[config.mk]
export PLATFORM = ihp-sg13g2
export DESIGN_NAME = uart_operand_loader
export DESIGN_NICKNAME = d
export VERILOG_FILES = /design/src/rtl/matmul_pkg.sv /design/src/rtl/frame_timeout_ctr.sv /design/src/rtl/uart_operand_loader.sv
export SDC_FILE = /design/constraint.sdc
export NUM_CORES = 1
export LEC_CHECK = 0
export ABC_AREA = 0
export BUFFER_PORTS_ARGS = -buffer_cell sg13g2_buf_2
export CELL_PAD_IN_SITES_DETAIL_PLACEMENT = 1
export CELL_PAD_IN_SITES_GLOBAL_PLACEMENT = 1
export CORE_AREA = 18 18 195 198
export CTS_CLUSTER_DIAMETER = 120
export DETAILED_ROUTE_END_ITERATION = 6
export DIE_AREA = 0 0 213 216
export PLACE_DENSITY_LB_ADDON = 0.1
export SKIP_CTS_REPAIR_TIMING = 1
export SYNTH_ARGS = -nofsm -noshare
export SYNTH_HDL_FRONTEND = slang
export SYNTH_SLANG_ARGS = --single-unit
[constraint.sdc]
create_clock -name i_clk -period 1.97 [get_ports i_clk]
set_clock_uncertainty 0.05 [all_clocks]
set_input_delay 0.394 -clock i_clk [delete_from_list [all_inputs] [get_ports i_clk]]
set_output_delay 0.394 -clock i_clk [all_outputs]
set_load 0.02 [all_outputs]
[src/rtl/matmul_pkg.sv]
// Shared definitions for the matmul operand path.
// Contents: operand width, default frame sync byte, loader FSM state encoding.
package matmul_pkg;

    localparam int unsigned OPERAND_W     = 32;
    localparam logic [7:0]  SYNC_BYTE_DEF = 8'hA5;

    typedef enum logic [2:0] {
        StIdle   = 3'd0,
        StLoadX  = 3'd1,
        StLoadY  = 3'd2,
        StChk    = 3'd3,
        StCommit = 3'd4
    } loader_state_e;

endpackage

[src/rtl/frame_timeout_ctr.sv]
// Inter-byte timeout counter for the operand loader.
// Ports:
//   i_clk, i_rst_n : clock, asynchronous active-low reset
//   i_clear        : synchronous clear (has priority over i_en)
//   i_en           : count one cycle
//   o_expired      : counter has reached Limit-1
module frame_timeout_ctr #(
    parameter int unsigned Width = 17,
    parameter int unsigned Limit = 100000
) (
    input  logic i_clk,
    input  logic i_rst_n,
    input  logic i_clear,
    input  logic i_en,
    output logic o_expired
);

    logic [Width-1:0] r_cnt;

    assign o_expired = (r_cnt == Width'(Limit - 1));

    always_ff @(posedge i_clk or negedge i_rst_n) begin
        if (!i_rst_n) begin
            r_cnt <= '0;
        end else if (i_clear) begin
            r_cnt <= '0;
        end else if (i_en && !o_expired) begin
            // Saturate so a stalled enable cannot wrap back to "not expired".
            r_cnt <= r_cnt + 1'b1;
        end
    end

endmodule

[src/rtl/uart_operand_loader.sv]
// Frames the UART byte stream (SYNC, X[31:0] MSB first, Y[31:0] MSB first, CHK) into the two
// matmul operands and writes them to the operand RAM once per good frame.
// Ports:
//   i_clk, i_rst_n          : clock, asynchronous active-low reset
//   i_rx_data, i_rx_valid   : received byte and its one-cycle strobe
//   i_ram_read              : RAM read in progress; the write is held off while set
//   o_x, o_y                : last committed operands (registered)
//   o_write, o_utrig, o_cs  : RAM write strobe, feed trigger and chip select (combinational)
//   o_busy                  : loader is not idle
//   o_frame_ok, o_frame_err : one-cycle registered status pulses
//   o_overrun               : sticky, a byte arrived while committing
module uart_operand_loader
    import matmul_pkg::*;
#(
    parameter logic [7:0]  SYNC_BYTE   = SYNC_BYTE_DEF,
    parameter int unsigned TIMEOUT_CYC = 100000,
    parameter int unsigned TO_W        = 17
) (
    input  logic                 i_clk,
    input  logic                 i_rst_n,
    input  logic [7:0]           i_rx_data,
    input  logic                 i_rx_valid,
    input  logic                 i_ram_read,
    output logic [OPERAND_W-1:0] o_x,
    output logic [OPERAND_W-1:0] o_y,
    output logic                 o_write,
    output logic                 o_utrig,
    output logic                 o_cs,
    output logic                 o_busy,
    output logic                 o_frame_ok,
    output logic                 o_frame_err,
    output logic                 o_overrun
);

    loader_state_e        r_state, w_state_nxt;
    logic [OPERAND_W-1:0] r_xs, r_ys, r_x, r_y;
    logic [7:0]           r_chk;
    logic [1:0]           r_byte_cnt;
    logic                 r_frame_ok, r_frame_err, r_overrun;

    logic w_in_frame, w_to_expired, w_timeout, w_chk_match, w_chk_bad, w_commit_wr, w_sync;

    assign w_in_frame  = (r_state == StLoadX) || (r_state == StLoadY) || (r_state == StChk);
    // A byte arriving on the expiry cycle keeps the frame alive.
    assign w_timeout   = w_in_frame && w_to_expired && !i_rx_valid;
    assign w_sync      = (r_state == StIdle) && i_rx_valid && (i_rx_data == SYNC_BYTE);
    assign w_chk_match = (r_state == StChk) && i_rx_valid && (i_rx_data == r_chk);
    assign w_chk_bad   = (r_state == StChk) && i_rx_valid && (i_rx_data != r_chk);
    assign w_commit_wr = (r_state == StCommit) && !i_ram_read;

    frame_timeout_ctr #(
        .Width (TO_W),
        .Limit (TIMEOUT_CYC)
    ) u_timeout (
        .i_clk     (i_clk),
        .i_rst_n   (i_rst_n),
        .i_clear   (!w_in_frame || i_rx_valid),
        .i_en      (w_in_frame && !i_rx_valid),
        .o_expired (w_to_expired)
    );

    always_ff @(posedge i_clk or negedge i_rst_n) begin
        if (!i_rst_n) begin
            r_state <= StIdle;
        end else begin
            r_state <= w_state_nxt;
        end
    end

    always_comb begin
        w_state_nxt = r_state;
        unique case (r_state)
            StIdle: begin
                if (w_sync) w_state_nxt = StLoadX;
            end
            StLoadX: begin
                if (i_rx_valid && (r_byte_cnt == 2'd3)) w_state_nxt = StLoadY;
                else if (w_timeout)                     w_state_nxt = StIdle;
            end
            StLoadY: begin
                if (i_rx_valid && (r_byte_cnt == 2'd3)) w_state_nxt = StChk;
                else if (w_timeout)                     w_state_nxt = StIdle;
            end
            StChk: begin
                if (w_chk_match)                 w_state_nxt = StCommit;
                else if (w_chk_bad || w_timeout) w_state_nxt = StIdle;
            end
            StCommit: begin
                if (!i_ram_read) w_state_nxt = StIdle;
            end
            default: w_state_nxt = StIdle;
        endcase
    end

    always_ff @(posedge i_clk or negedge i_rst_n) begin
        if (!i_rst_n) begin
            r_xs        <= '0;
            r_ys        <= '0;
            r_x         <= '0;
            r_y         <= '0;
            r_chk       <= '0;
            r_byte_cnt  <= '0;
            r_frame_ok  <= 1'b0;
            r_frame_err <= 1'b0;
            r_overrun   <= 1'b0;
        end else begin
            r_frame_ok  <= w_commit_wr;
            r_frame_err <= w_chk_bad || w_timeout;
            if ((r_state == StCommit) && i_rx_valid) r_overrun <= 1'b1;

            if (w_sync) begin
                r_chk      <= '0;
                r_byte_cnt <= '0;
            end
            if (i_rx_valid && (r_state == StLoadX)) begin
                r_xs       <= {r_xs[OPERAND_W-9:0], i_rx_data};
                r_chk      <= r_chk ^ i_rx_data;
                r_byte_cnt <= r_byte_cnt + 2'd1;
            end
            if (i_rx_valid && (r_state == StLoadY)) begin
                r_ys       <= {r_ys[OPERAND_W-9:0], i_rx_data};
                r_chk      <= r_chk ^ i_rx_data;
                r_byte_cnt <= r_byte_cnt + 2'd1;
            end
            if (w_chk_match) begin
                r_x <= r_xs;
                r_y <= r_ys;
            end
        end
    end

    assign o_x         = r_x;
    assign o_y         = r_y;
    assign o_write     = w_commit_wr;
    assign o_utrig     = w_commit_wr;
    assign o_cs        = w_commit_wr;
    assign o_busy      = (r_state != StIdle);
    assign o_frame_ok  = r_frame_ok;
    assign o_frame_err = r_frame_err;
    assign o_overrun   = r_overrun;

endmodule

# Yosys cells after proc, flatten, opt, wreduce, memory -nomap -nowiden
# Index checks and enable logic that the tools add are counted.
# Widths: inputs -> output; s select.
totals:
  out_inout_bits: 71
  latch_bits: 0
  register_bits: 161
  inputBits: 12
  elab_cells: 69
  mem_bits_ro: 0
  n_memories: 0
  ram_bits: 0
op_classes:
  div_mod_pow: 0
  n_mul: 0
  eq_ne: 12
  reduce_logical: 27
  n_mux: 16
  n_lt_le_gt_ge: 0
  shifts: 0
  n_bitwise: 1
  add_sub_neg: 2
op_table:
  columns: ["operator", "count"]
  rows:
  - ["$mux 17", 2]
  - ["$mux 8", 3]
  - ["$mux 3", 7]
  - ["$add 17x1->17 const B", 1]
  - ["$eq 17x17->1 const B", 1]
  - ["$pmux 3 s5", 1]
  - ["$logic_and 1x1->1", 14]
  - ["$eq 8x8->1", 1]
  - ["$eq 8x8->1 const B", 1]
  - ["$ne 8x8->1", 1]
  - ["$xor 8x8->8", 1]
  - ["$eq 3x2->1 const B", 2]
  - ["$mux 2", 3]
  - ["$reduce_bool 3->1", 2]
  - ["$logic_not 1->1", 4]
  - ["$logic_or 1x1->1", 4]
  - ["$ne 2x2->1 const B", 2]
  - ["$eq 3x1->1 const B", 1]
  - ["$eq 3x3->1 const B", 1]
  - ["$logic_not 3->1", 1]
  - ["$ne 3x2->1 const B", 1]
  - ["$reduce_and 3->1", 1]
  - ["$add 2x1->2 const B", 1]
  - ["$eq 2x2->1 const B", 1]
  - ["$reduce_bool 2->1", 1]

# Depth between registers and ports, before layout
# Gate-level depths: netlist of run 1.
depth:
  depth_word: 9
  ltp_mapped: 9
  depth_no_buf: 5

# Modules after synthesis
# From an unflattened synthesis of run 1, not the netlist that was laid out.
hier_totals:
  cells_unflattened: 496
  area_unflattened_um2: 12483.0
modules_own_cells:
  columns: ["module", "cells_per_inst", "area_each_um2", "seq_area_each_um2", "n_inst"]
  rows:
  - ["uart_operand_loader", 399, 10846.4, 7054.4, 1]
  - ["frame_timeout_ctr", 97, 1636.6, 832.8, 1]

# Least setup slack after synthesis of run 1
# OpenSTA, ideal clock, no wires.
synth_path:
  path_kind: "input-to-reg"
  start: "in i_rx_data[7]"
  end: "reg r_x[0] (netlist: o_x[0])"
  slack_ns: 0.539
  required_time_ns: 1.801
  t_arrival_ns: 1.262
  cell_stages: 9
  path_buffers: 4
  setup_time_ns: 0.119
  cell_sequence: "buf_8 > xnor2_1 > nand4_1 > nor2_2 > nand4_1 > buf_2 > buf_16 > buf_16 > mux2_1"
synth_via:
  elab_chain_cells: 2
synth_rtl:
  columns: ["item", "line", "rtl"]
  rows:
  - ["start: declaration", "uart_operand_loader.sv:21", "input logic [7:0] i_rx_data,"]
  - ["$eq 8x8->1", "uart_operand_loader.sv:47", "assign w_chk_match = (r_state == StChk) && i_rx_valid && (i_rx_data == r_chk);"]
  - ["$logic_and 1x1->1", "uart_operand_loader.sv:47", null]
  - ["end signal: assignment", "uart_operand_loader.sv:126", "r_x <= r_xs;"]
  - ["end: declaration", "uart_operand_loader.sv:36", "logic [OPERAND_W-1:0] r_xs, r_ys, r_x, r_y;"]
# Every way passes these cells.
# A chain may end at the register's enable or synchronous reset.

# Worst setup path in the final report of run 1
layout_path:
  start: "reg r_state[0]"
  end: "out o_write"
layout_via:
  elab_chain_cells: 2
layout_rtl:
  columns: ["item", "line", "rtl"]
  rows:
  - ["start: declaration", "uart_operand_loader.sv:35", "loader_state_e r_state, w_state_nxt;"]
  - ["start signal: assignment", "uart_operand_loader.sv:64", "r_state <= StIdle;"]
  - ["start signal: assignment", "uart_operand_loader.sv:66", "r_state <= w_state_nxt;"]
  - ["$eq 3x3->1", "uart_operand_loader.sv:49", "assign w_commit_wr = (r_state == StCommit) && !i_ram_read;"]
  - ["$logic_and 1x1->1", "uart_operand_loader.sv:49", null]
  - ["end: declaration", "uart_operand_loader.sv:26", "output logic o_write,"]
# Every way passes these cells.

==> results of run 1 <==
per-stage QoR:
| step | instance area (um^2) | total power, mW | util [%] | setup WS [ns] |
|---|---|---|---|---|
| 2_1_floorplan | 12300 | 6.50 | - | 0.539 |
| 3_3_place_gp | 13000 | 6.83 | 41.4 | 0.193 |
| 3_5_place_dp | 13000 | 6.87 | 41.4 | 0.179 |
| 4_1_cts | 14500 | 10.3 | 46.2 | 0.271 |
| 5_1_grt | 14500 | 10.6 | 46.2 | 0.152 |
| 6_report | 14500 | 10.2 | 46.2 | 0.305 |
cells in the final DEF, fill, tap and decap left out, drive strengths merged:
cell,n
buf,197
dfrbpq,161
mux2,129
o21ai,26
nor2,26
xnor2,14
nand2b,13
nand2,12
nand4,10
inv,8
xor2,8
nand3,7
a21oi,7
nor3,5
nor2b,4
and2,2
and4,2
nor4,2
a21o,2
and3,2
or2,1
or3,1
nand3b,1
power breakdown:
| part | internal [mW] | total, mW | switching, mW |
|---|---|---|---|
| combinational | 0.592 | 1.03 | 0.439 |
| sequential | 5.42 | 5.77 | 0.350 |
| clock | 2.41 | 3.45 | 1.04 |
| total | 8.42 | 10.2 | 1.83 |
cells by family (layout without fill, tap and decap cells):
logic type / Yosys count / in the layout / synth area share (%)
flip-flops: 161 / 161 / 64.1
multiplexers: 129 / 129 / 19.0
AND/OR/NAND/NOR: 88 / 88 / 6.61
buffers and inverters: 39 / 205 / 5.04
AO/OA/AOI/OAI: 35 / 35 / 2.64
XOR/XNOR: 22 / 22 / 2.60
metal layers:
metal / vias to the layer above / global-route usage (%) / routed length, um
Metal1: 2119 / - / -
Metal2: 1846 / 14.7 / 11300
Metal3: 4 / 10.4 / 9520
Metal4: 0 / 0 / 13
Metal5: - / 0 / 0
critical path, stage by stage (launching register included):
cell and delay [ns]:
dfrbpq_1 0.21, nor2_1 0.21, nand2_1 0.15, nor2_1 0.14, buf_2 0.14
registers in the layout (all words and copies together) (netlist names):
signal / count
o_frame_ok: 1
o_y: 32
u_timeout.r_cnt: 17
r_ys: 32
r_state: 3
r_chk: 8
o_frame_err: 1
o_overrun: 1
o_x: 32
r_xs: 32
r_byte_cnt: 2
worst min-delay path by stage:
stage                                to  slack, ns     startpoint
after floorplan           r_byte_cnt[1]       0.22  r_byte_cnt[1]
after detailed placement      o_overrun       0.22      o_overrun
final                        o_frame_ok       0.14     i_ram_read
after CTS                    o_frame_ok       0.12     i_ram_read
after global routing         o_frame_ok       0.12     i_ram_read
after global placement        o_overrun       0.23      o_overrun
layout make-up:
class	instances	area, um^2	share of cell area [%]
sequential	161	7890	54.4
multi-input combinational	274	3800	26.2
clock buffer	49	1500	10.4
timing repair buffer	148	1270	8.75
inverter	7	38.1	0.263
clock inverter	1	5.44	0.0375
==> results.py, run 1 <==
metrics = {
    "synth": {
        "yosysWarnings": 1,
        "ys_top_cells_by_count": "161 x dfrbpq_1, 129 x mux2_1, 26 x o21ai_1",
        "ys_ff_latch": 161,
        "syn_area_um2": 12300,
        "synthCells": 474,
        "yosys-top-cells-area": "dfrbpq_1 64%, mux2_1 19%, buf_16 2.2%, o21ai_1 1.9%, xnor2_1 1.7%",
        "syn_avg_cell_area_um2": 26.0,
        "synth_most_common_cell": "dfrbpq_1",
        "synth_ff_type": "dfrbpq_1",
        "synth_top_area_cell": "dfrbpq_1",
        "yosysSeqAreaShare_pct": 64.1,
        "syn_nets": 486,
        "yosysUniqueCellTypes": 30,
        "netlist.area_leader.share_pct": 64.1,
    },
    "setup_path": {
        "r2r_end": "o_x[24]",
        "r2r_setup_slack_ns": 0.52,
        "worst-setup-path-type": "reg -> out",
        "worst_setup_path_end_kind": "primary output",
        "reg2reg_depth": 7,
        "start_kind": "register",
        "crit-reg2reg-launch": "r_chk[5]",
        "critPathMaxFanout": 6,
        "worstSetupStartpoint": "r_state[0]",
        "crit_end": "o_write",
        "crit_arrival_ns": 1.22,
        "critPathRequiredTime_ns": 1.53,
    },
    "die": {
        "core_area_um2": 31400,
        "nWellTaps": 0,
        "rows": 47,
        "die-height_um": 216,
        "die_area_um2": 46000,
        "initial_utilization_pct": 39.2,
        "design.portCount": 83,
        "die_w_um": 213,
    },
    "worst_hold_path": {
        "min_delay_path_depth": 2,
        "hp-class": "in -> reg",
    },
    "sta": {
        "drv_fanout": 1,
        "finalSetupViolations": 0,
        "finalCriticalPeriod_ns": 1.67,
        "slew_headroom_pct": 88.0,
        "finalCritPeriodShare_pct": 84.5,
        "setup_tns_ns": 0,
        "hold_viol": 0,
        "finalMaxSlewViolations": 0,
        "rsz0062_at_grt": "false",
        "tightest_slew_ns": 0.301,
        "whs_ns": 0.141,
        "fmax_ghz": 0.601,
    },
    "pwr": {
        "ir_drop_mv": 4.95,
        "cellLeakagePower_nw": 1120,
        "pwr_density_cell_nw_per_um2": 707,
    },
    "finish": {
        "fillers": 1887,
        "drive_above_1_share_pct": 23.3,
        "instances_no_fill": 640,
        "area_growth_pct": 17.8,
        "nets": 653,
        "antennaDiodeCount": 0,
    },
    "global_route": {
        "grt_pass1_vias": 4577,
        "grt_max_degree": 17,
        "overflow": 0,
        "grt_pass1_wl_um": 32600,
        "antenna_found_initial": 0,
        "grt_usage_pct": 6.18,
    },
    "route": {
        "ant_nets": 0,
        "drc": 0,
        "num_vias": 3969,
        "firstDrtPassIters": 4,
        "drtIter0Drc": 83,
        "routedWlPerCell_um": 32.6,
        "wirelength_um": 20900,
        "via_per_inst": 6.20,
    },
    "placement": {
        "io_buffer_count": 82,
        "gp_congestion": 0.505,
        "dp_hpwl_um": 15700,
        "dp.cells": 590,
    },
    "clock_network": {
        "clk_pin_slew_ns": 0.03,
        "clk_path_buf_depth": 3,
        "cts_tree": "done",
        "htree_levels": 5,
        "clk_latency_ns": 0.37,
        "root_buffer": "buf_8",
        "cts_buffers": 49,
        "clock_sinks": 161,
    },
    "run_status": {
        "violations": "max-fanout violations",
        "status": "finished, violations left",
    },
    "job": {
        "maxCapViolCount": 0,
    },
}
(Power assumes the default switching activity.)
==> inputs of run 2 (changes only) <==
==> constraint.sdc (replaced) <==
create_clock -name i_clk -period 1.5 [get_ports i_clk]
set_clock_uncertainty 0.05 [all_clocks]
set_input_delay 0.3 -clock i_clk [delete_from_list [all_inputs] [get_ports i_clk]]
set_output_delay 0.3 -clock i_clk [all_outputs]
set_load 0.02 [all_outputs]
==> run 2 against run 1 <==
Against the previous run:
- the flow still finishes with violations (max-fanout violations)
- total power rose by 32%
- sequential share of layout area is 1.1 points lower
- clock-buffer cell count unchanged
- worst setup slack got worse by 0.21 ns
- sequential power grew 31%
- hold slack worse by 0.11 ns
==> results.py, run 2 (synthesis results as in run 1) <==
metrics = {
    "route": {
        "routedWlPerCell_um": 31.6,
        "drc": 0,
        "num_vias": 4048,
        "drtIter0Drc": 182,
        "firstDrtPassIters": 4,
        "wirelength_um": 21100,
        "via_per_inst": 6.06,
        "ant_nets": 0,
    },
    "pwr": {
        "sw_frac_of_total_pct": 18.1,
        "comb_power_share_pct": 10.6,
        "power.share.clock_pct": 33.6,
        "cellLeakagePower_nw": 1100,
        "seqPwrFrac_pct": 55.9,
        "p_sw_mw": 2.45,
        "ir_drop_mv": 9.63,
        "pwr_density_cell_nw_per_um2": 915,
        "intPower_mw": 11.1,
    },
    "sta": {
        "whs_ns": 0.0295,
        "finalCritPeriodShare_pct": 93.9,
        "setup_tns_ns": 0,
        "tightest_slew_ns": 0.295,
        "hold_viol": 0,
        "finalCriticalPeriod_ns": 1.41,
        "finalSetupViolations": 0,
        "fmax_ghz": 0.710,
        "drv_fanout": 1,
        "finalMaxSlewViolations": 0,
        "slew_headroom_pct": 88.2,
        "rsz0062_at_grt": "true",
    },
    "setup_path": {
        "crit_arrival_ns": 1.61,
        "critPathRequiredTime_ns": 1.70,
        "critPathMaxFanout": 8,
        "worst_setup_path_end_kind": "register",
        "start_kind": "register",
        "worst-setup-path-type": "reg -> reg",
    },
    "global_route": {
        "grt_pass1_wl_um": 32900,
        "grt_usage_pct": 6.24,
        "overflow": 0,
        "grt_pass1_vias": 4641,
        "antenna_found_initial": 0,
        "grt_max_degree": 17,
    },
    "die": {
        "nWellTaps": 0,
        "rows": 47,
        "initial_utilization_pct": 39.2,
        "design.portCount": 83,
        "die_w_um": 213,
        "die-height_um": 216,
        "core_area_um2": 31400,
        "die_area_um2": 46000,
    },
    "finish": {
        "multiInputGateArea_um2": 3800,
        "antennaDiodeCount": 0,
        "drive_above_1_share_pct": 25.1,
        "nets": 681,
        "register_area_um2": 7890,
        "layout_commonest_cell": "dfrbpq_1",
        "fillers": 1897,
        "area_growth_pct": 20.4,
        "mostFrequentLayoutCells": "159 x dfrbpq_1, 129 x mux2_1, 96 x buf_2",
    },
    "clock_network": {
        "clk_pin_slew_ns": 0.03,
        "cts_tree": "done",
        "clk_latency_ns": 0.37,
        "clk_path_buf_depth": 3,
        "root_buffer": "buf_8",
        "clock_sinks": 161,
        "htree_levels": 5,
        "cts_buffers": 49,
    },
    "run_status": {
        "status": "finished, violations left",
        "violations": "max-fanout violations",
    },
    "placement": {
        "dp_hpwl_um": 15800,
        "io_buffer_count": 82,
        "gp_congestion": 0.507,
    },
    "worst_hold_path": {
        "hp-class": "in -> reg",
    },
    "job": {
        "maxCapViolCount": 0,
    },
}
[run 2: area by class of cell]
type | count | share of cell area (%)
inverters | 7 | 0.257
clock buffers | 49 | 10.2
multi-input cells | 274 | 25.7
clock inverters | 1 | 0.0367
flip-flops and latches | 161 | 53.3
repair buffers | 176 | 10.6
[run 2: power by group through the flow]
stage / combinational (mW) / sequential (mW) / clock [mW]
6_report: 1.43 / 7.57 / 4.55
2_1_floorplan: 1.11 / 7.44 / 0
3_5_place_dp: 1.41 / 7.64 / 0
5_1_grt: 1.57 / 7.68 / 4.82
3_3_place_gp: 1.36 / 7.61 / 0
4_1_cts: 1.42 / 7.60 / 4.62
[run 2: critical path, cell delays in order, from the launching register on]
cell      delay [ns]
dfrbpq_1        0.21
xnor2_1         0.11
nand4_1         0.19
nor2_2          0.11
nand4_1         0.15
buf_1           0.11
buf_4           0.12
buf_4           0.11
mux2_1          0.14
[run 2: worst paths after layout]
check	from	end	slack (ns)	depth (start not counted)
max	r_chk[4]	o_x[18]	0.09	8
min	i_ram_read	o_frame_ok	0.03	2
max reg2reg	r_chk[4]	o_x[18]	0.09	8
min reg2reg	r_state[2]	r_state[1]	0.24	1
max in group asynchronous	i_rst_n	o_x[0]	0.64	4
min in group asynchronous	i_rst_n	o_frame_ok	0.30	2
[run 2: per-stage QoR]
stage	setup slack [ns]	util [%]	total power [mW]	instance area, um^2	instances
3_5_place_dp	-0.0820	42.2	9.05	13200	612
4_1_cts	-0.0588	47.0	13.6	14800	662
6_report	0.0911	47.2	13.6	14800	668
2_1_floorplan	0.163	-	8.54	12300	474
3_3_place_gp	-0.0627	42.2	8.98	13200	610
5_1_grt	-0.0189	47.2	14.1	14800	668
[run 2: routing by layer]
metal / track usage (%) / wire length (um) / vias to the layer above
Metal5: 0 / 0 / -
Metal4: 0 / 168 / 0
Metal3: 10.1 / 9310 / 17
Metal2: 15.4 / 11600 / 1850
Metal1: - / - / 2181
